<file path="src/rtl/branch_resolve_unit_pkg.sv">
// branch_resolve_unit_pkg: shared prediction metadata type, constants and saturating increment.
package branch_resolve_unit_pkg;
    localparam logic [31:0] PC_INC = 32'd4;
    localparam int CNT_W = 32;
    typedef struct packed {
        logic        valid;
        logic [31:0] pc;
        logic        pred_taken;
        logic [31:0] pred_target;
    } pred_meta_t;
    function automatic logic [CNT_W-1:0] sat_inc(input logic [CNT_W-1:0] v, input logic en);
        return (en && !(&v)) ? v + CNT_W'(1) : v;
    endfunction
endpackage

</file>
<file path="src/rtl/branch_resolve_unit_if.sv">
// branch_resolve_unit_if: fetch/execute inputs and BHT/redirect/statistics outputs of the resolve unit.
interface branch_resolve_unit_if #(parameter int BHT_ADDR_LEN = 7);
    logic                    stall;
    logic [31:0]             if_pc;
    logic                    if_pred_taken;
    logic [31:0]             if_pred_target;
    logic                    ex_is_br;
    logic                    ex_br_taken;
    logic [31:0]             ex_br_target;
    logic                    bht_we;
    logic [BHT_ADDR_LEN-1:0] bht_waddr;
    logic                    bht_taken;
    logic                    flush;
    logic [31:0]             redirect_pc;
    logic [31:0]             br_cnt;
    logic [31:0]             miss_cnt;
    modport master (
        output stall, if_pc, if_pred_taken, if_pred_target, ex_is_br, ex_br_taken, ex_br_target,
        input  bht_we, bht_waddr, bht_taken, flush, redirect_pc, br_cnt, miss_cnt
    );
    modport slave (
        input  stall, if_pc, if_pred_taken, if_pred_target, ex_is_br, ex_br_taken, ex_br_target,
        output bht_we, bht_waddr, bht_taken, flush, redirect_pc, br_cnt, miss_cnt
    );
endinterface

</file>
<file path="src/rtl/branch_resolve_unit_pred_meta_stage.sv">
// pred_meta_stage: one pipeline register of prediction metadata; holds on stall, bubbles on flush.
module pred_meta_stage
    import branch_resolve_unit_pkg::*;
(
    input  logic       clk,
    input  logic       rst,
    input  logic       i_stall,
    input  logic       i_flush,
    input  pred_meta_t i_d,
    output pred_meta_t o_q
);
    pred_meta_t r_q;
    always_ff @(posedge clk) begin
        if (rst)
            r_q <= '0;
        else if (!i_stall)
            r_q <= i_flush ? '0 : i_d;
    end
    assign o_q = r_q;
endmodule

</file>
<file path="src/rtl/branch_resolve_unit.sv">
// branch_resolve_unit: carries predictions to EX, detects mispredicts, drives BHT update, flush, redirect and stats.
module branch_resolve_unit
    import branch_resolve_unit_pkg::*;
#(
    parameter int BHT_ADDR_LEN = 7
) (
    input  logic                 clk,
    input  logic                 rst,
    branch_resolve_unit_if.slave io_bus
);
    pred_meta_t       w_if_meta;
    pred_meta_t       w_id;
    pred_meta_t       w_m;
    logic             w_go;
    logic             w_br_miss;
    logic             w_alias_miss;
    logic             w_flush;
    logic             w_bht_we;
    logic [CNT_W-1:0] r_br_cnt;
    logic [CNT_W-1:0] r_miss_cnt;

    assign w_if_meta = '{valid: 1'b1, pc: io_bus.if_pc, pred_taken: io_bus.if_pred_taken,
                         pred_target: io_bus.if_pred_target};

    pred_meta_stage u_if_id (
        .clk(clk), .rst(rst), .i_stall(io_bus.stall), .i_flush(w_flush), .i_d(w_if_meta), .o_q(w_id)
    );
    pred_meta_stage u_id_ex (
        .clk(clk), .rst(rst), .i_stall(io_bus.stall), .i_flush(w_flush), .i_d(w_id), .o_q(w_m)
    );

    assign w_go         = w_m.valid & ~io_bus.stall;
    assign w_br_miss    = w_go & io_bus.ex_is_br & ((w_m.pred_taken != io_bus.ex_br_taken) |
                          (io_bus.ex_br_taken & (w_m.pred_target != io_bus.ex_br_target)));
    assign w_alias_miss = w_go & ~io_bus.ex_is_br & w_m.pred_taken;
    assign w_flush      = w_br_miss | w_alias_miss;
    assign w_bht_we     = w_go & io_bus.ex_is_br;

    assign io_bus.flush       = w_flush;
    assign io_bus.redirect_pc = (io_bus.ex_br_taken & io_bus.ex_is_br) ? io_bus.ex_br_target : w_m.pc + PC_INC;
    assign io_bus.bht_we      = w_bht_we;
    assign io_bus.bht_waddr   = w_m.pc[BHT_ADDR_LEN+1:2];
    assign io_bus.bht_taken   = io_bus.ex_br_taken;

    always_ff @(posedge clk) begin
        if (rst) begin
            r_br_cnt   <= '0;
            r_miss_cnt <= '0;
        end else begin
            r_br_cnt   <= sat_inc(r_br_cnt, w_bht_we);
            r_miss_cnt <= sat_inc(r_miss_cnt, w_flush);
        end
    end

    assign io_bus.br_cnt   = r_br_cnt;
    assign io_bus.miss_cnt = r_miss_cnt;
endmodule

</file>
<file path="src/flat_wrapper.sv">
// flat-port wrapper written by rule: the top's interface ports become plain ports
module branch_resolve_unit_flat import branch_resolve_unit_pkg::*;
#(
    parameter int BHT_ADDR_LEN = 7
)
  (clk, rst, io_bus_stall, io_bus_if_pc, io_bus_if_pred_taken, io_bus_if_pred_target, io_bus_ex_is_br, io_bus_ex_br_taken, io_bus_ex_br_target, io_bus_bht_we, io_bus_bht_waddr, io_bus_bht_taken, io_bus_flush, io_bus_redirect_pc, io_bus_br_cnt, io_bus_miss_cnt);
  branch_resolve_unit_if #(.BHT_ADDR_LEN(BHT_ADDR_LEN)) io_bus_i ();
  input  logic clk;
  input  logic rst;
  input wire logic [$bits(io_bus_i.stall)-1:0] io_bus_stall;
  input wire logic [$bits(io_bus_i.if_pc)-1:0] io_bus_if_pc;
  input wire logic [$bits(io_bus_i.if_pred_taken)-1:0] io_bus_if_pred_taken;
  input wire logic [$bits(io_bus_i.if_pred_target)-1:0] io_bus_if_pred_target;
  input wire logic [$bits(io_bus_i.ex_is_br)-1:0] io_bus_ex_is_br;
  input wire logic [$bits(io_bus_i.ex_br_taken)-1:0] io_bus_ex_br_taken;
  input wire logic [$bits(io_bus_i.ex_br_target)-1:0] io_bus_ex_br_target;
  output wire logic [$bits(io_bus_i.bht_we)-1:0] io_bus_bht_we;
  output wire logic [$bits(io_bus_i.bht_waddr)-1:0] io_bus_bht_waddr;
  output wire logic [$bits(io_bus_i.bht_taken)-1:0] io_bus_bht_taken;
  output wire logic [$bits(io_bus_i.flush)-1:0] io_bus_flush;
  output wire logic [$bits(io_bus_i.redirect_pc)-1:0] io_bus_redirect_pc;
  output wire logic [$bits(io_bus_i.br_cnt)-1:0] io_bus_br_cnt;
  output wire logic [$bits(io_bus_i.miss_cnt)-1:0] io_bus_miss_cnt;
  assign io_bus_i.stall = io_bus_stall;
  assign io_bus_i.if_pc = io_bus_if_pc;
  assign io_bus_i.if_pred_taken = io_bus_if_pred_taken;
  assign io_bus_i.if_pred_target = io_bus_if_pred_target;
  assign io_bus_i.ex_is_br = io_bus_ex_is_br;
  assign io_bus_i.ex_br_taken = io_bus_ex_br_taken;
  assign io_bus_i.ex_br_target = io_bus_ex_br_target;
  assign io_bus_bht_we = io_bus_i.bht_we;
  assign io_bus_bht_waddr = io_bus_i.bht_waddr;
  assign io_bus_bht_taken = io_bus_i.bht_taken;
  assign io_bus_flush = io_bus_i.flush;
  assign io_bus_redirect_pc = io_bus_i.redirect_pc;
  assign io_bus_br_cnt = io_bus_i.br_cnt;
  assign io_bus_miss_cnt = io_bus_i.miss_cnt;
  branch_resolve_unit #(.BHT_ADDR_LEN(BHT_ADDR_LEN)) u_core (.clk(clk), .rst(rst), .io_bus(io_bus_i));
endmodule
</file>
<file path="config.mk">
export PLATFORM = asap7
export DESIGN_NAME = branch_resolve_unit_flat
export DESIGN_NICKNAME = d
export VERILOG_FILES = /design/src/rtl/branch_resolve_unit_pkg.sv /design/src/rtl/branch_resolve_unit_if.sv /design/src/rtl/branch_resolve_unit_pred_meta_stage.sv /design/src/rtl/branch_resolve_unit.sv /design/src/flat_wrapper.sv
export SDC_FILE = /design/constraint.sdc
export NUM_CORES = 1
export LEC_CHECK = 0
export ABC_AREA = 1
export ABC_CLOCK_PERIOD_IN_PS = 450
export BUFFER_PORTS_ARGS = -buffer_cell BUFx2_ASAP7_75t_R
export CORE_MARGIN = 3
export CORE_UTILIZATION = 60
export CORNER = BC
export DETAILED_ROUTE_END_ITERATION = 10
export HOLD_SLACK_MARGIN = 5.0
export PLACE_DENSITY_LB_ADDON = 0.25
export RECOVER_POWER = 50
export SKIP_LAST_GASP = 1
export SYNTH_ARGS = -nofsm -noshare
export SYNTH_HDL_FRONTEND = slang
export SYNTH_SLANG_ARGS = --single-unit
</file>
<file path="constraint.sdc">
# times in ps, capacitances in fF
create_clock -name clk -period 450 [get_ports clk]
set_clock_uncertainty 20 [all_clocks]
set_input_delay 45 -clock clk [delete_from_list [all_inputs] [get_ports clk]]
set_output_delay 45 -clock clk [all_outputs]
set_load 0.5 [all_outputs]
</file>
<file path="asap7_excerpts/config.mk">
# Some lines of asap7/config.mk
# A value set with ?= is a default, which the design's own settings replace.
export DONT_USE_CELLS          = *x1p*_ASAP7* *xp*_ASAP7*
export DONT_USE_CELLS          += SDF* ICG*
export IO_PLACER_H             ?= M4
export IO_PLACER_V             ?= M5
export MIN_ROUTING_LAYER       ?= M2
export MIN_CLK_ROUTING_LAYER   ?= M4
export MAX_ROUTING_LAYER       ?= M7
</file>
<file path="asap7_excerpts/tech.lef">
# Some lines of asap7/lef/asap7_tech_1x_201209.lef
LAYER M2
  TYPE ROUTING ;
  DIRECTION HORIZONTAL ;
  WIDTH 0.018 ;
  PITCH 0.045 0.036 ;
END M2
LAYER M3
  TYPE ROUTING ;
  DIRECTION VERTICAL ;
  PITCH 0.036 ;
  WIDTH 0.018 ;
END M3
LAYER M4
  TYPE ROUTING ;
  DIRECTION HORIZONTAL ;
  PITCH 0.048 ;
  WIDTH 0.024 ;
END M4
LAYER M5
  TYPE ROUTING ;
  DIRECTION VERTICAL ;
  PITCH 0.048 ;
  WIDTH 0.024 ;
END M5
LAYER M6
  TYPE ROUTING ;
  DIRECTION HORIZONTAL ;
  PITCH 0.064 ;
  WIDTH 0.032 ;
END M6
LAYER M7
  TYPE ROUTING ;
  DIRECTION VERTICAL ;
  PITCH 0.064 ;
  WIDTH 0.032 ;
  TYPE ROUTING ;
  DIRECTION VERTICAL ;
END M7
# Some lines of asap7/lef/asap7sc7p5t_28_R_1x_220121a.lef
SITE asap7sc7p5t
  CLASS CORE ;
  SIZE 0.054 BY 0.270 ;
END asap7sc7p5t
</file>
<file path="asap7_excerpts/setRC.tcl">
# Some lines of asap7/setRC.tcl
# kohm/um and fF/um, for estimates until the routed wires are extracted.
set_layer_rc -layer M2 -resistance 4.62311E-02 -capacitance 1.84542E-01
set_layer_rc -layer M3 -resistance 3.63251E-02 -capacitance 1.53955E-01
set_layer_rc -layer M4 -resistance 2.03083E-02 -capacitance 1.89434E-01
set_layer_rc -layer M5 -resistance 1.93005E-02 -capacitance 1.71593E-01
set_layer_rc -layer M6 -resistance 1.18619E-02 -capacitance 1.76146E-01
set_layer_rc -layer M7 -resistance 1.25311E-02 -capacitance 1.47030E-01
set_wire_rc -signal -resistance 3.23151E-02 -capacitance 1.73323E-01
set_wire_rc -clock -resistance 5.13971E-02 -capacitance 1.44549E-01
</file>
<file path="asap7_excerpts/cells.lib">
/* Excerpt of the cell library that the flow read, with its values unchanged. It holds, for a
   selection of cell families, the type with the most total area after synthesis (run 1). It also
   covers part of the worst setup path after layout (run 1). Some of that path's arcs have their
   delay table, in full. The other tables are samples, cut to their first index points. All files
   have the units and conditions of the first. Everything else is left out. */
/* asap7/lib/NLDM/asap7sc7p5t_AO_RVT_FF_nldm_211120.lib.gz */
library (asap7sc7p5t_AO_RVT_FF_nldm_211120) {
  delay_model : table_lookup;
  capacitive_load_unit (1,ff);
  leakage_power_unit : "1pW";
  time_unit : "1ps";
  voltage_unit : "1V";
  nom_temperature : 0;
  nom_voltage : 0.77;
  operating_conditions (PVT_0P77V_0C) {
    process : 1;
    temperature : 0;
    voltage : 0.77;
  }
  lu_table_template (delay_template_7x7_x1) {
    variable_1 : input_net_transition;
    variable_2 : total_output_net_capacitance;
  }
  cell (AO21x1_ASAP7_75t_R) {
    area : 0.08748;
    pin (Y) {
      direction : output;
      function : "(A1 * A2) + (B)";
      max_capacitance : 46.08;
      timing () {
        related_pin : "A1";
        timing_sense : positive_unate;
        timing_type : combinational;
        cell_fall (delay_template_7x7_x1) {
          index_1 ("5, 10, 20, 40, 80, 160, 320");
          index_2 ("0.72, 1.44, 2.88, 5.76, 11.52, 23.04, 46.08");
          values ( \
            "14.2571, 16.4411, 20.2241, 27.1479, 40.5492, 67.1766, 120.356", \
            "15.7496, 17.9323, 21.7202, 28.649, 42.0583, 68.6894, 121.87", \
            "18.6259, 20.8265, 24.6215, 31.5558, 44.9752, 71.6158, 124.8", \
            "22.8343, 25.0844, 28.9883, 36.0342, 49.4996, 76.1285, 129.303", \
            "28.8652, 31.261, 35.103, 42.2648, 55.7363, 82.5066, 135.692", \
            "37.7409, 40.306, 44.4185, 51.5643, 65.0574, 91.8543, 145.171", \
            "51.3679, 54.197, 58.655, 65.942, 79.5256, 106.239, 159.547" \
          );
        }
      }
    }
    pin (A1) {
      direction : input;
      capacitance : 0.620008;
    }
    pin (A2) {
      direction : input;
      capacitance : 0.634173;
    }
    pin (B) {
      direction : input;
      capacitance : 0.634463;
    }
  }
  cell (AOI21x1_ASAP7_75t_R) {
    area : 0.11664;
    leakage_power () {
      value : 80.7926;
    }
    pin (Y) {
      direction : output;
      function : "(!A1 * !B) + (!A2 * !B)";
      max_capacitance : 23.04;
    }
    pin (A1) {
      direction : input;
      capacitance : 1.23979;
    }
    pin (A2) {
      direction : input;
      capacitance : 1.08977;
    }
    pin (B) {
      direction : input;
      capacitance : 1.24162;
    }
  }
}
/* asap7/lib/NLDM/asap7sc7p5t_INVBUF_RVT_FF_nldm_220122.lib.gz */
library (asap7sc7p5t_INVBUF_RVT_FF_nldm_211120) {
  lu_table_template (delay_template_7x7_x1) {
    variable_1 : input_net_transition;
    variable_2 : total_output_net_capacitance;
  }
  cell (BUFx2_ASAP7_75t_R) {
    area : 0.0729;
    pin (Y) {
      direction : output;
      function : "A";
      max_capacitance : 92.16;
      timing () {
        related_pin : "A";
        timing_sense : positive_unate;
        timing_type : combinational;
        cell_fall (delay_template_7x7_x1) {
          index_1 ("5, 10, 20, 40, 80, 160, 320");
          index_2 ("1.44, 2.88, 5.76, 11.52, 23.04, 46.08, 92.16");
          values ( \
            "13.3951, 15.6055, 19.421, 26.363, 39.8217, 66.6058, 120.096", \
            "15.033, 17.2451, 21.0313, 27.9712, 41.4448, 68.2199, 121.71", \
            "18.1586, 20.3794, 24.1683, 31.066, 44.5322, 71.325, 124.821", \
            "22.9131, 25.2633, 29.1814, 36.1697, 49.6531, 76.4239, 129.922", \
            "29.5341, 32.0679, 36.0939, 43.2757, 56.7233, 83.4518, 136.725", \
            "38.7051, 41.5085, 45.8997, 53.2235, 66.7106, 93.3994, 146.873", \
            "51.8613, 55.0698, 59.9474, 67.7138, 81.4166, 108.192, 161.789" \
          );
        }
      }
    }
    pin (A) {
      direction : input;
      capacitance : 0.577042;
    }
  }
}
/* asap7/lib/NLDM/asap7sc7p5t_SIMPLE_RVT_FF_nldm_211120.lib.gz */
library (asap7sc7p5t_SIMPLE_RVT_FF_nldm_250407) {
  lu_table_template (delay_template_7x7) {
    variable_1 : input_net_transition;
    variable_2 : total_output_net_capacitance;
  }
  cell (NAND3x1_ASAP7_75t_R) {
    area : 0.16038;
    cell_leakage_power : 109.163;
    leakage_power () {
      value : 109.163;
    }
    pin (Y) {
      direction : output;
      function : "(!A) + (!B) + (!C)";
      max_capacitance : 46.08;
      timing () {
        related_pin : "A";
        timing_sense : negative_unate;
        timing_type : combinational;
        cell_fall (delay_template_7x7) {
          index_1 ("5, 10, 20, 40, 80, 160, 320");
          index_2 ("0.72, 1.44, 2.88, 5.76, 11.52, 23.04, 46.08");
          values ( \
            "5.3722, 6.86882, 9.77808, 15.4871, 26.8279, 49.4481, 94.6485", \
            "6.50091, 8.26124, 11.1899, 16.9259, 28.2735, 50.9067, 96.117", \
            "7.79301, 10.0802, 13.7999, 19.8334, 31.2223, 53.8573, 99.094", \
            "9.18388, 12.2122, 17.1297, 24.8583, 37.1182, 59.8048, 105.029", \
            "10.3657, 14.3088, 20.8648, 31.1551, 47.0153, 71.7212, 117.013", \
            "10.5374, 15.7732, 24.3247, 38.0904, 59.1255, 91.2109, 140.692", \
            "7.97127, 14.8916, 26.365, 44.4583, 72.3379, 115.021, 179.565" \
          );
        }
      }
    }
    pin (A) {
      direction : input;
      capacitance : 1.42068;
    }
    pin (B) {
      direction : input;
      capacitance : 1.38196;
    }
    pin (C) {
      direction : input;
      capacitance : 1.33341;
    }
  }
}
/* asap7/lib/NLDM/asap7sc7p5t_SEQ_RVT_FF_nldm_220123.lib */
library (asap7sc7p5t_SEQ_RVT_FF_nldm_220123) {
  power_lut_template (passive_power_template_7x1) {
    variable_1 : input_transition_time;
  }
  cell (DFFHQNx1_ASAP7_75t_R) {
    area : 0.2916;
    leakage_power () {
      value : 150.698;
    }
    pin (QN) {
      direction : output;
      function : "IQN";
      max_capacitance : 46.08;
    }
    pin (CLK) {
      direction : input;
      capacitance : 0.52201;
      internal_power () {
        when : "(!D * !QN)";
        fall_power (passive_power_template_7x1) {
          index_1 ("5, 10");
          values ( \
            "0.729938, 0.724046" \
          );
        }
      }
    }
    pin (D) {
      direction : input;
      capacitance : 0.62135;
    }
    ff (IQN,IQNN) {
      clocked_on : "CLK";
      next_state : "!D";
    }
  }
}
</file>
# Word level (Yosys, flattened, before mapping)
# Cells that the tools add are included.
word_totals:
  ff_bits: 196
  latchBits: 0
  mem_bits_rw: 0
  mem_bits_ro: 0
  in_bits: 102
  out_inout_bits: 106
  word_cells: 35
  memories: 0
classes:
  add_sub_neg: 3
  mul: 0
  div_mod_pow: 0
  order_cmp: 0
  eq_ne: 2
  shifts: 0
  muxes: 3
  bitwise_logic: 11
  reduce_logical: 6
op_table:
  columns: ["cell", "n"]
  rows:
  - ["2-to-1 mux 66 bit", 2]
  - ["adder 32 x 1 -> 32 bit, second input constant", 2]
  - ["AND reduction 32 bit", 2]
  - ["adder 32 x 3 -> 32 bit, second input constant", 1]
  - ["2-to-1 mux 32 bit", 1]
  - ["!= test 32 bit", 1]
  - ["bitwise AND 1 bit", 7]
  - ["logical AND 1 bit", 2]
  - ["zero test 1 bit", 2]
  - ["inverter 1 bit", 2]
  - ["OR 1 bit", 2]
  - ["!= test 1 bit", 1]

# Logic depth before layout (Yosys ltp)
# Gate-level depths: netlist (run 1).
logic_depth:
  depth_word: 6
  ltp_mapped: 11

# By module
# A second synthesis (run 1) with hierarchy kept.
unflattened:
  cells_unflattened: 1453
  area_unflattened_um2: 174.173
by_module_without_submodules:
  columns: ["module", "instances", "cells_each", "area_each_um2"]
  rows:
  - ["pred_meta_stage", 2, 353, 43.580]
  - ["branch_resolve_unit", 1, 747, 87.013]

# Worst setup path before layout (run 1)
# Ideal clock, no wire load.
synth_path:
  kind: "register to output"
  startpoint: "reg u_core.u_id_ex.r_q, in the netlist u_core.u_id_ex.o_q[35]"
  endpoint: "out io_bus_redirect_pc[22]"
  t_arrival_ps: 217.5
  path_slack_ps: 167.5
  path_stages_with_launch: 10
  n_path_buf: 1
  cell_sequence: "DFFHQNx1 INVx2 AND3x1 AND3x1 BUFx3 NAND2x1 NOR2x1 NAND3x1 XOR2x2 AO21x1"
synth_between:
  elab_chain_len: 2
synth_lines:
  columns: ["item", "line", "text"]
  rows:
  - ["start: declaration", "branch_resolve_unit_pred_meta_stage.sv:12", "pred_meta_t r_q;"]
  - ["start signal: assignment", "branch_resolve_unit_pred_meta_stage.sv:17", "r_q <= i_flush ? '0 : i_d;"]
  - ["adder 32 x 3 -> 32 bit", "branch_resolve_unit.sv:40", "assign io_bus.redirect_pc = (io_bus.ex_br_taken & io_bus.ex_is_br) ? io_bus.ex_br_target : w_m.pc + PC_INC;"]
  - ["2-to-1 mux 32 bit", "branch_resolve_unit.sv:40", null]
  - ["end: declaration", "flat_wrapper.sv:21", "output wire logic [$bits(io_bus_i.redirect_pc)-1:0] io_bus_redirect_pc;"]
# No other way between the ends.

# Final worst setup path (run 1)
# Same ends and word-level chain as after synthesis.

# Cells and area after synthesis (run 1), for the excerpt's cell types
synth_cell_usage:
  columns: ["cell", "n", "total_area_um2"]
  rows:
  - ["DFFHQNx1", 196, 57.154]
  - ["NAND3x1", 156, 25.019]
  - ["AOI21x1", 197, 22.978]
  - ["BUFx2", 92, 6.707]
  - ["AO21x1", 31, 2.712]
  - ["other types (21)", 782, 69.124]
  - ["all cells", 1454, 183.693]

# Slew, load and delay along the final worst setup path (run 1)
# Extracted parasitics: loads include the wires, and delays are computed at the effective capacitance, not at the whole load.
layout_launch:
  kind: "register to output"
  launch_clock_arrival_ps: 64.8
layout_arcs:
  columns: ["cell", "pins", "edge_in_out", "input_wire_delay_ps", "in_slew_ps", "fanout", "load_cap_fF", "arc_delay_ps", "out_arrival_ps"]
  rows:
  - ["DFFHQNx1", "CLK -> QN", "rise -> fall", 0.0, 15.1, 4, 3.28, 45.6, 110.4]
  - ["INVx1", "A -> Y", "fall -> rise", 0.2, 27.2, 4, 3.32, 19.1, 129.7]
  - ["AND3x1", "A -> Y", "rise -> rise", 0.3, 26.0, 5, 3.85, 30.4, 160.4]
  - ["AND3x1", "A -> Y", "rise -> rise", 0.7, 28.1, 7, 7.52, 40.2, 201.3]
  - ["NAND2x1", "B -> Y", "rise -> fall", 1.8, 51.2, 4, 4.23, 22.5, 225.7]
  - ["NOR2x1", "B -> Y", "fall -> rise", 0.2, 32.0, 4, 5.25, 25.9, 251.8]
  - ["NAND3x1", "A -> Y", "rise -> fall", 0.3, 38.6, 5, 5.70, 23.9, 276.1]
  - ["XOR2x2", "A -> Y", "fall -> fall", 1.0, 36.2, 1, 1.37, 27.7, 304.7]
  - ["AO21x1", "A1 -> Y", "fall -> fall", 0.3, 9.3, 1, 0.62, 15.2, 320.3]
  - ["BUFx2", "A -> Y", "fall -> fall", 0.0, 7.2, 1, 1.03, 13.5, 333.8]
layout_path_end:
  t_arrival_ps: 333.9
  required_ps: 385.0
  path_slack_ps: 51.1

==> flow_summary.ini, run 1 <==
[layout]
layout-drive-gt1-share_pct = 34.6
diodes = 0
stdcell_count = 1961
area_delta_synth_final_pct = 19.4
nets = 1924
post-route-util_pct = 73.9
layout_common_cells = BUFx2 (429), NAND2x1 (209), AOI21x1 (197)
final_common_cell = BUFx2

[routing]
wl_per_cell_um = 2.20
routed_wl_mm = 4.31
viasPerCell = 6.93
ant_nets = 0
drc = 0
first_pass_iters = 4
drt-initial-drc-count = 186
via_count = 13600

[power]
p_sw_mw = 0.434
powerDensity_nw_per_um2 = 6830
clockPowerShare_pct = 37.6
max-vdd-ir-drop_mv = 3.34
pwr-share-comb_pct = 16.5
p_int_mw = 1.06
pwr-share-seq_pct = 45.9
p_leak_nw = 137
power.total_mw = 1.50
p_sw_share_pct = 29.0

[synth]
synth-seq-cells = 196
ys_seq_area_share_pct = 31.1
synth_cells = 1454
yosys.area.top_type = DFFHQNx1
synth_top_area_share_pct = 31.1
synth_cell_types = 26
netlist_area_um2 = 184
avgSynthCellArea_um2 = 0.126
yosys_warnings = 1
syn_nets = 1556
synth.area.top_cells = DFFHQNx1 (31%), NAND3x1 (14%), AOI21x1 (13%)

[worst_setup_path]
crit_chain = INVx1 > AND3x1 > AND3x1 > NAND2x1 > NOR2x1 > NAND3x1 > XOR2x2 > AO21x1 > BUFx2
path_class = flip-flop to output pin
crit_required_ps = 385
crit_arrival_ps = 334
cp_max_fo = 7
slowest_delay_ps = 46
crit_buf_inv = 2
cp-end-kind = output pin
worst_path_most_repeated_cell = AND3x1
path_delay_family = simple AND/OR/NAND/NOR gates
startpoint_type = flip-flop
worst_path_max_delay_cell = DFFHQNx1

[timing]
rsz0062_at_grt = no
fmax_mhz = 2510
finalHoldViolations = 0
tightest_slew_ps = 218
fin_crit_sh_pct = 88.6
fin_hold_ws_ps = 12.3
relSlewSlack_pct = 32.0
drv_slew = 0
setup_tns_ps = 0
setup_viol = 0
fin_crit_ps = 399

[placed_design]
place_inst = 1715
portBuffers = 207
gp_congestion = 0.586
place_hpwl_mm = 3.16

[clock_network]
h-tree-depth = 4
clk_pin_slew_ps = 15
cts.sinks = 196
cts_tree = built
cts_resized = 0
clock_latency_ps = 65
numCtsBuffers = 17
cts_setup_buffers = 0
clk_path_buf_depth = 2
cts_root_buffer = BUFx4

[global_routing]
grt_usage_pct = 9.24
gr-usage-m4_pct = 3.88
grt_max_degree = 70
busiest_layer = M2
grt_pass1_vias = 12600
grt_pass1_wl_mm = 6.66
grtUsagem2_pct = 20.0
overflow = 0
globalRoutem3Util_pct = 18.2

[die]
die_w_um = 23.5
die_h_um = 23.5
coreArea_um2 = 297
dieArea_um2 = 552
initial_core_util_pct = 61.9
num_rows = 63
io_pins = 208

[min_path]
hold_class = input pin to flip-flop

[run_status]
status = completed

[flow_run]
maxCapViolCount = 0
## layer usage
| metal | routed length, µm | vias to the layer above |
|---|---|---|
| M5 | 206 | 0 |
| M1 | - | 5402 |
| M4 | 504 | 141 |
| M3 | 2040 | 739 |
| M2 | 1560 | 7309 |
| M7 | 0 | - |
| M6 | 0 | 0 |
## kinds of logic after synthesis
logic type / Yosys count / synth area share, %
compound gates: 308 / 19.0
xor+xnor: 70 / 6.11
buf+inv: 285 / 8.45
flops: 196 / 31.1
simple gates: 595 / 35.4
## worst paths after layout
kind	startpoint	end	slack (ps)	depth (start not counted)
worst max-delay path	u_core.u_id_ex.o_q[35]	io_bus_redirect_pc[22]	51	9
worst min-delay path	io_bus_stall	u_core.u_id_ex.o_q[45]	12	4
worst max register to register	u_core.u_id_ex.o_q[20]	u_core.u_if_id.o_q[3]	107	10
worst min register to register	u_core.io_bus.br_cnt[22]	u_core.io_bus.br_cnt[22]	16	1
## power groups by stage
| stage | Combinational (mW) | Sequential [mW] | Clock, mW |
|---|---|---|---|
| floorplan | 0.155 | 0.709 | 0 |
| global placement | 0.201 | 0.710 | 0 |
| detailed placement | 0.202 | 0.711 | 0 |
| CTS | 0.244 | 0.689 | 0.566 |
| global route | 0.256 | 0.688 | 0.584 |
| finish | 0.246 | 0.688 | 0.563 |
## flip-flops by register name (all words and copies together) (netlist names)
signal and flops:
u_core.u_id_ex.o_q 66, u_core.u_if_id.o_q 66, u_core.io_bus.br_cnt 32, u_core.io_bus.miss_cnt 32
## stage by stage
step                      worst slack, ps  instance area [µm²]
final                                51.1                  219
after global routing                 35.8                  219
after CTS                            55.1                  220
after detailed placement              121                  198
after global placement                123                  198
after floorplan                       168                  184
## tightest hold or removal path, delay by kind of cell
family / cells / cell delay [ps]
AND/OR/NAND/NOR: 1 / 17
AO/OA/AOI/OAI: 1 / 8
buffers and inverters: 2 / 34
## timing repair
action | CTS | global route
hold buffers | 214 | 0
setup endpoints to repair | 0 | 0
endpoints found under the hold margin | 100 | 0
## synthesized netlist by cell type
| cell | number |
|---|---|
| NAND2x1 | 209 |
| AOI21x1 | 197 |
| DFFHQNx1 | 196 |
| INVx1 | 182 |
| NAND3x1 | 156 |
| BUFx2 | 92 |
| NOR2x1 | 85 |
| OAI21x1 | 55 |
| XOR2x2 | 51 |
| AND3x1 | 42 |
| OR2x2 | 42 |
| AO21x1 | 31 |
| AND2x2 | 25 |
| XNOR2x2 | 19 |
| OA21x2 | 15 |
| NOR3x1 | 14 |
| AND4x1 | 10 |
| AO32x1 | 9 |
| INVx2 | 7 |
| OR4x1 | 5 |
| BUFx4f | 3 |
| NOR2x2 | 3 |
| OR5x1 | 3 |
| AO22x1 | 1 |
| BUFx3 | 1 |
| NAND2x2 | 1 |
## final cells by class
type                            count  area, µm²
Inverter                          189       8.31
Tap cell                          126       3.67
Multi-Input combinational cell    973        111
Sequential cell                   196       57.2
Clock inverter                     14       2.43
Timing Repair Buffer              445       32.9
Fill cell                        1561       77.3
Clock buffer                       18       3.81
(Power assumes the default switching activity.)
==> run 2, diff against run 1 <==
--- a/config.mk
+++ b/config.mk
@@ -9,7 +9,7 @@
 export ABC_CLOCK_PERIOD_IN_PS = 450
 export BUFFER_PORTS_ARGS = -buffer_cell BUFx2_ASAP7_75t_R
 export CORE_MARGIN = 3
-export CORE_UTILIZATION = 60
+export CORE_UTILIZATION = 41
 export CORNER = BC
 export DETAILED_ROUTE_END_ITERATION = 10
 export HOLD_SLACK_MARGIN = 5.0
==> run 2 against run 1 <==
Effect of this change: fmax decreased by 0.89%; final cell count increased by 1.6%; register-to-register slack got worse by 26 ps; die area increased by 34%; count of clock-buffer cells in the layout increased by 5; routed wire length increased by 4.1%; first-iteration DRC count increased by 12%; global-route usage decreased by 1.9 points; critical endpoint unchanged; sequential share of layout area decreased by 0.16 points.
==> flow_summary.ini, run 2 (synthesis gave the netlist of run 1 again) <==
[timing]
setup_tns_ps = 0
fin_crit_sh_pct = 89.4
relSlewSlack_pct = 21.3
fin_crit_ps = 402
setup_viol = 0
rsz0062_at_grt = no
drv_slew = 0
finalHoldViolations = 0
tightest_slew_ps = 252
fmax_mhz = 2480

[clock_network]
cts_setup_buffers = 0
cts_tree = built
clock_latency_ps = 70
cts.sinks = 196
numCtsBuffers = 17
clk_pin_slew_ps = 16
holdBufCountCts = 204
cts_resized = 0
h-tree-depth = 4
clk_path_buf_depth = 2
cts_root_buffer = BUFx4

[power]
max-vdd-ir-drop_mv = 4.57
p_leak_nw = 138
power.total_mw = 1.55
powerDensity_nw_per_um2 = 7010

[layout]
layout-drive-gt1-share_pct = 34.7
final_common_cell = BUFx2
diodes = 0
nets = 1927
fillers = 2323
layout_common_cells = BUFx2 (429), NAND2x1 (209), AOI21x1 (197)
design_area_um2 = 221
post-route-util_pct = 50.3
area_delta_synth_final_pct = 20.2

[worst_setup_path]
cp_max_fo = 7
crit_buf_inv = 2
crit_required_ps = 385
startpoint_type = flip-flop
r2r_setup_slack_ps = 81
path_delay_family = simple AND/OR/NAND/NOR gates
crit_chain = INVx1 > AND3x1 > AND3x1 > NAND2x1 > NOR2x1 > NAND3x1 > XOR2x2 > AO21x1 > BUFx2
crit_arrival_ps = 337
reg2reg_depth = 12
path_class = flip-flop to output pin
worst_path_max_delay_cell = DFFHQNx1
slowest_delay_ps = 45
cp-end-kind = output pin
r2r_end = u_core.u_if_id.o_q[58]
worst_path_most_repeated_cell = AND3x1
rr_startpoint = u_core.u_id_ex.o_q[6]

[global_routing]
grt_usage_pct = 7.33
overflow = 0
grt_pass1_wl_mm = 6.76
grt_max_degree = 95
grt_pass1_vias = 12400

[routing]
drc = 0
wl_per_cell_um = 2.25
ant_nets = 0
first_pass_iters = 4
routed_wl_mm = 4.49
drt-initial-drc-count = 208
wl_m4_um = 461
via_count = 13200
viasPerCell = 6.63
dr_wl_m3_mm = 2.16
drt-m2-wl_mm = 1.63

[die]
die_h_um = 27.2
initial_core_util_pct = 41.8
die_w_um = 27.2
coreArea_um2 = 439
num_rows = 77
dieArea_um2 = 738
io_pins = 208

[placed_design]
gp_congestion = 0.573
portBuffers = 207
placed_cell_area_um2 = 199
place_hpwl_mm = 3.43

[min_path]
hold_end = u_core.u_if_id.o_q[38]
hold_class = input pin to flip-flop
hp-start = io_bus_if_pc[5]
worstHoldPathCells = 6

[flow_run]
maxCapViolCount = 0

[run_status]
status = completed
-- run 2: changes by cell type in the layout (fill, tap and decap cells not counted), moves of 2 or more --
cell,change
BUFx12,+3
BUFx6f,+2
INVx5,-3
INVx3,+2
-- run 2: layer usage --
metal | track usage (%) | part of all wire (%) | vias up
M1 | - | - | 5408
M2 | 14.5 | 36 | 7135
M3 | 14.5 | 48 | 510
M4 | 4.05 | 10 | 161
M5 | 2.76 | 5.4 | 2
M6 | 0 | 0 | 0
M7 | 0 | 0 | -
-- run 2: cell type report --
| cell class | count | area, µm² | share of cell area [%] |
|---|---|---|---|
| well taps | 154 | 4.49 | 2.03 |
| inverters | 189 | 8.30 | 3.76 |
| clock buffers | 23 | 5.06 | 2.29 |
| flip-flops and latches | 196 | 57.2 | 25.9 |
| repair buffers | 448 | 33.5 | 15.2 |
| clock inverters | 9 | 1.14 | 0.515 |
| multi-input cells | 973 | 111 | 50.3 |
-- run 2: stage by stage --
stage / worst slack (ps) / cells / hold WS [ps]
2_1_floorplan: 168 / 1454 / 15.2
3_3_place_gp: 129 / 1742 / 16.1
3_5_place_dp: 127 / 1742 / 16.4
4_1_cts: 49.7 / 1978 / 5.04
5_1_grt: 30.3 / 1992 / 5.02
6_report: 47.5 / 1992 / 10.0
-- run 2: worst register-to-register path, delay by kind of cell (launching register included) --
kind | cells | stage delay, ps
AND/OR/NAND/NOR | 6 | 120
buffers and inverters | 3 | 111
AO/OA/AOI/OAI | 2 | 47
flip-flops | 1 | 43
XOR/XNOR | 1 | 24
-- run 2: worst max path at each step --
stage	start	to	slack [ps]	cells past startpoint
finish	u_core.u_id_ex.o_q[35]	io_bus_redirect_pc[22]	48	9
global route	u_core.u_id_ex.o_q[35]	io_bus_redirect_pc[22]	30	9
CTS	u_core.u_id_ex.o_q[35]	io_bus_redirect_pc[22]	50	9
detailed placement	io_bus_ex_br_taken	u_core.io_bus.miss_cnt[31]	127	10
global placement	u_core.u_id_ex.o_q[35]	io_bus_redirect_pc[22]	129	9
floorplan	u_core.u_id_ex.o_q[35]	io_bus_redirect_pc[22]	168	9
-- run 2: power by group --
part	internal, mW	switching, mW
Combinational	0.119	0.130
Clock	0.336	0.276
Sequential	0.679	0.00938
Total	1.13	0.415
==> run 3, diff against run 2 <==
--- a/config.mk
+++ b/config.mk
@@ -6,7 +6,7 @@
 export NUM_CORES = 1
 export LEC_CHECK = 0
 export ABC_AREA = 1
-export ABC_CLOCK_PERIOD_IN_PS = 450
+export ABC_CLOCK_PERIOD_IN_PS = 335
 export BUFFER_PORTS_ARGS = -buffer_cell BUFx2_ASAP7_75t_R
 export CORE_MARGIN = 3
 export CORE_UTILIZATION = 41
@@ -19,3 +19,4 @@
 export SYNTH_ARGS = -nofsm -noshare
 export SYNTH_HDL_FRONTEND = slang
 export SYNTH_SLANG_ARGS = --single-unit
+export TNS_END_PERCENT = 50
==> constraint.sdc (replaced) <==
# times in ps, capacitances in fF
create_clock -name clk -period 335 [get_ports clk]
set_clock_uncertainty 20 [all_clocks]
set_input_delay 33.5 -clock clk [delete_from_list [all_inputs] [get_ports clk]]
set_output_delay 33.5 -clock clk [all_outputs]
set_load 0.5 [all_outputs]
==> run 3 against run 2 <==
Effect of this change: combinational power is 42% higher; sequential share of layout area shrank 0.82 points; sequential power up 34%.
==> flow_summary.ini, run 3 (synthesis gave the netlist of run 1 again) <==
[worst_setup_path]
cp-end-kind = output pin
slowest_delay_ps = 43
crit_arrival_ps = 279
crit_chain = INVx2 > AND3x4 > AND3x4 > NAND2x2 > NOR2x2 > NAND2x2 > XOR2x2 > AO21x1 > BUFx3
worst_path_max_delay_cell = DFFHQNx1
startpoint_type = flip-flop
cp_max_fo = 5
path_delay_family = simple AND/OR/NAND/NOR gates
crit_buf_inv = 2
crit_required_ps = 282
path_class = flip-flop to output pin

[layout]
nets = 2015
final_common_cell = BUFx2
layout_common_cells = BUFx2 (477), NAND2x1 (207), AOI21x1 (197)
area_delta_synth_final_pct = 24.1
diodes = 0
layout-drive-gt1-share_pct = 38.5

[clock_network]
h-tree-depth = 4
numCtsBuffers = 17
clk_pin_slew_ps = 14
clock_latency_ps = 72
cts_tree = built
cts_root_buffer = BUFx4
clk_path_buf_depth = 2
cts.sinks = 196

[global_routing]
grt_usage_pct = 7.41
overflow = 0
grt_pass1_vias = 12800
grt_pass1_wl_mm = 6.87
grt_max_degree = 94

[die]
dieArea_um2 = 738
coreArea_um2 = 439
io_pins = 208
die_h_um = 27.2
initial_core_util_pct = 41.8
num_rows = 77
die_w_um = 27.2

[timing]
setup_ws_ps = 2.40
fin_hold_ws_ps = 9.96
tightest_slew_ps = 265
fin_crit_ps = 333
fin_crit_sh_pct = 99.3
relSlewSlack_pct = 17.1
finalHoldViolations = 0
setup_viol = 0
drv_slew = 0
fmax_mhz = 3010
rsz0062_at_grt = yes
setup_tns_ps = 0

[routing]
via_count = 13600
wl_m4_um = 454
dr_wl_m3_mm = 2.25
wl_per_cell_um = 2.20
first_pass_iters = 3
ant_nets = 0
viasPerCell = 6.56
routed_wl_mm = 4.58
drt-m2-wl_mm = 1.64
drc = 0
drt-initial-drc-count = 213

[power]
power.total_mw = 2.01
powerDensity_nw_per_um2 = 8830
p_leak_nw = 147
max-vdd-ir-drop_mv = 3.67

[flow_run]
maxCapViolCount = 0

[run_status]
status = completed

[placed_design]
place_hpwl_mm = 3.37
gp_congestion = 0.554
place_ws_ps = 33.3
portBuffers = 207

[min_path]
hold_class = input pin to flip-flop
-- run 3: path summary, 6_finish.rpt --
check,to,depth (start not counted),slack [ps],from
min reg2reg,u_core.io_bus.br_cnt[22],1,17,u_core.io_bus.br_cnt[22]
min,u_core.u_if_id.o_q[38],7,10,io_bus_if_pc[5]
max reg2reg,u_core.u_if_id.o_q[30],14,21,u_core.u_id_ex.o_q[32]
max,io_bus_redirect_pc[16],9,2,u_core.u_id_ex.o_q[35]
-- run 3: final cells by class --
type	count	area, µm²
Sequential cell	196	57.2
Tap cell	154	4.49
Clock buffer	22	4.34
Clock inverter	9	0.816
Multi-Input combinational cell	973	112
Fill cell	2327	211
Inverter	189	8.41
Timing Repair Buffer	536	40.8
-- run 3: where the power goes --
group          switching [mW]  leakage (nW)  internal [mW]
combinational           0.178           110          0.173
clock                   0.357          4.73          0.379
sequential             0.0126          32.1          0.912
total                   0.548           147           1.46
-- run 3: per-layer routing --
metal  track usage [%]  vias up  share of wire, %
M7                   0        -                 0
M3                15.1      515                49
M1                   -     5580                 -
M2                14.3     7408                36
M4                3.80      130               9.9
M5                2.90        0               4.9
M6                   0        0                 0
-- run 3: stage by stage --
step                cell area (µm²)  util (%)  std cells
detailed placement              200      45.5       1750
finish                          228      51.9       2079
CTS                             226      51.4       2054
global route                    228      51.9       2079
global placement                200      45.5       1750
floorplan                       184         -       1454
-- run 3: tightest hold or removal path: stages --
cell	delay [ps]
BUFx2	10
BUFx2	12
BUFx2	13
NAND3x1	11
BUFx2	14
AOI21x1	6
BUFx2	13
-- run 3: repair_timing --
action | 4_1_cts | 5_1_grt
hold endpoints to repair | 80 | 12
hold buffers | 265 | 12
pin swaps | 4 | 11
setup buffers | 8 | 11
endpoints found under the setup margin | 21 | 19
cloned | 0 | 2
gates resized for setup | 14 | 8
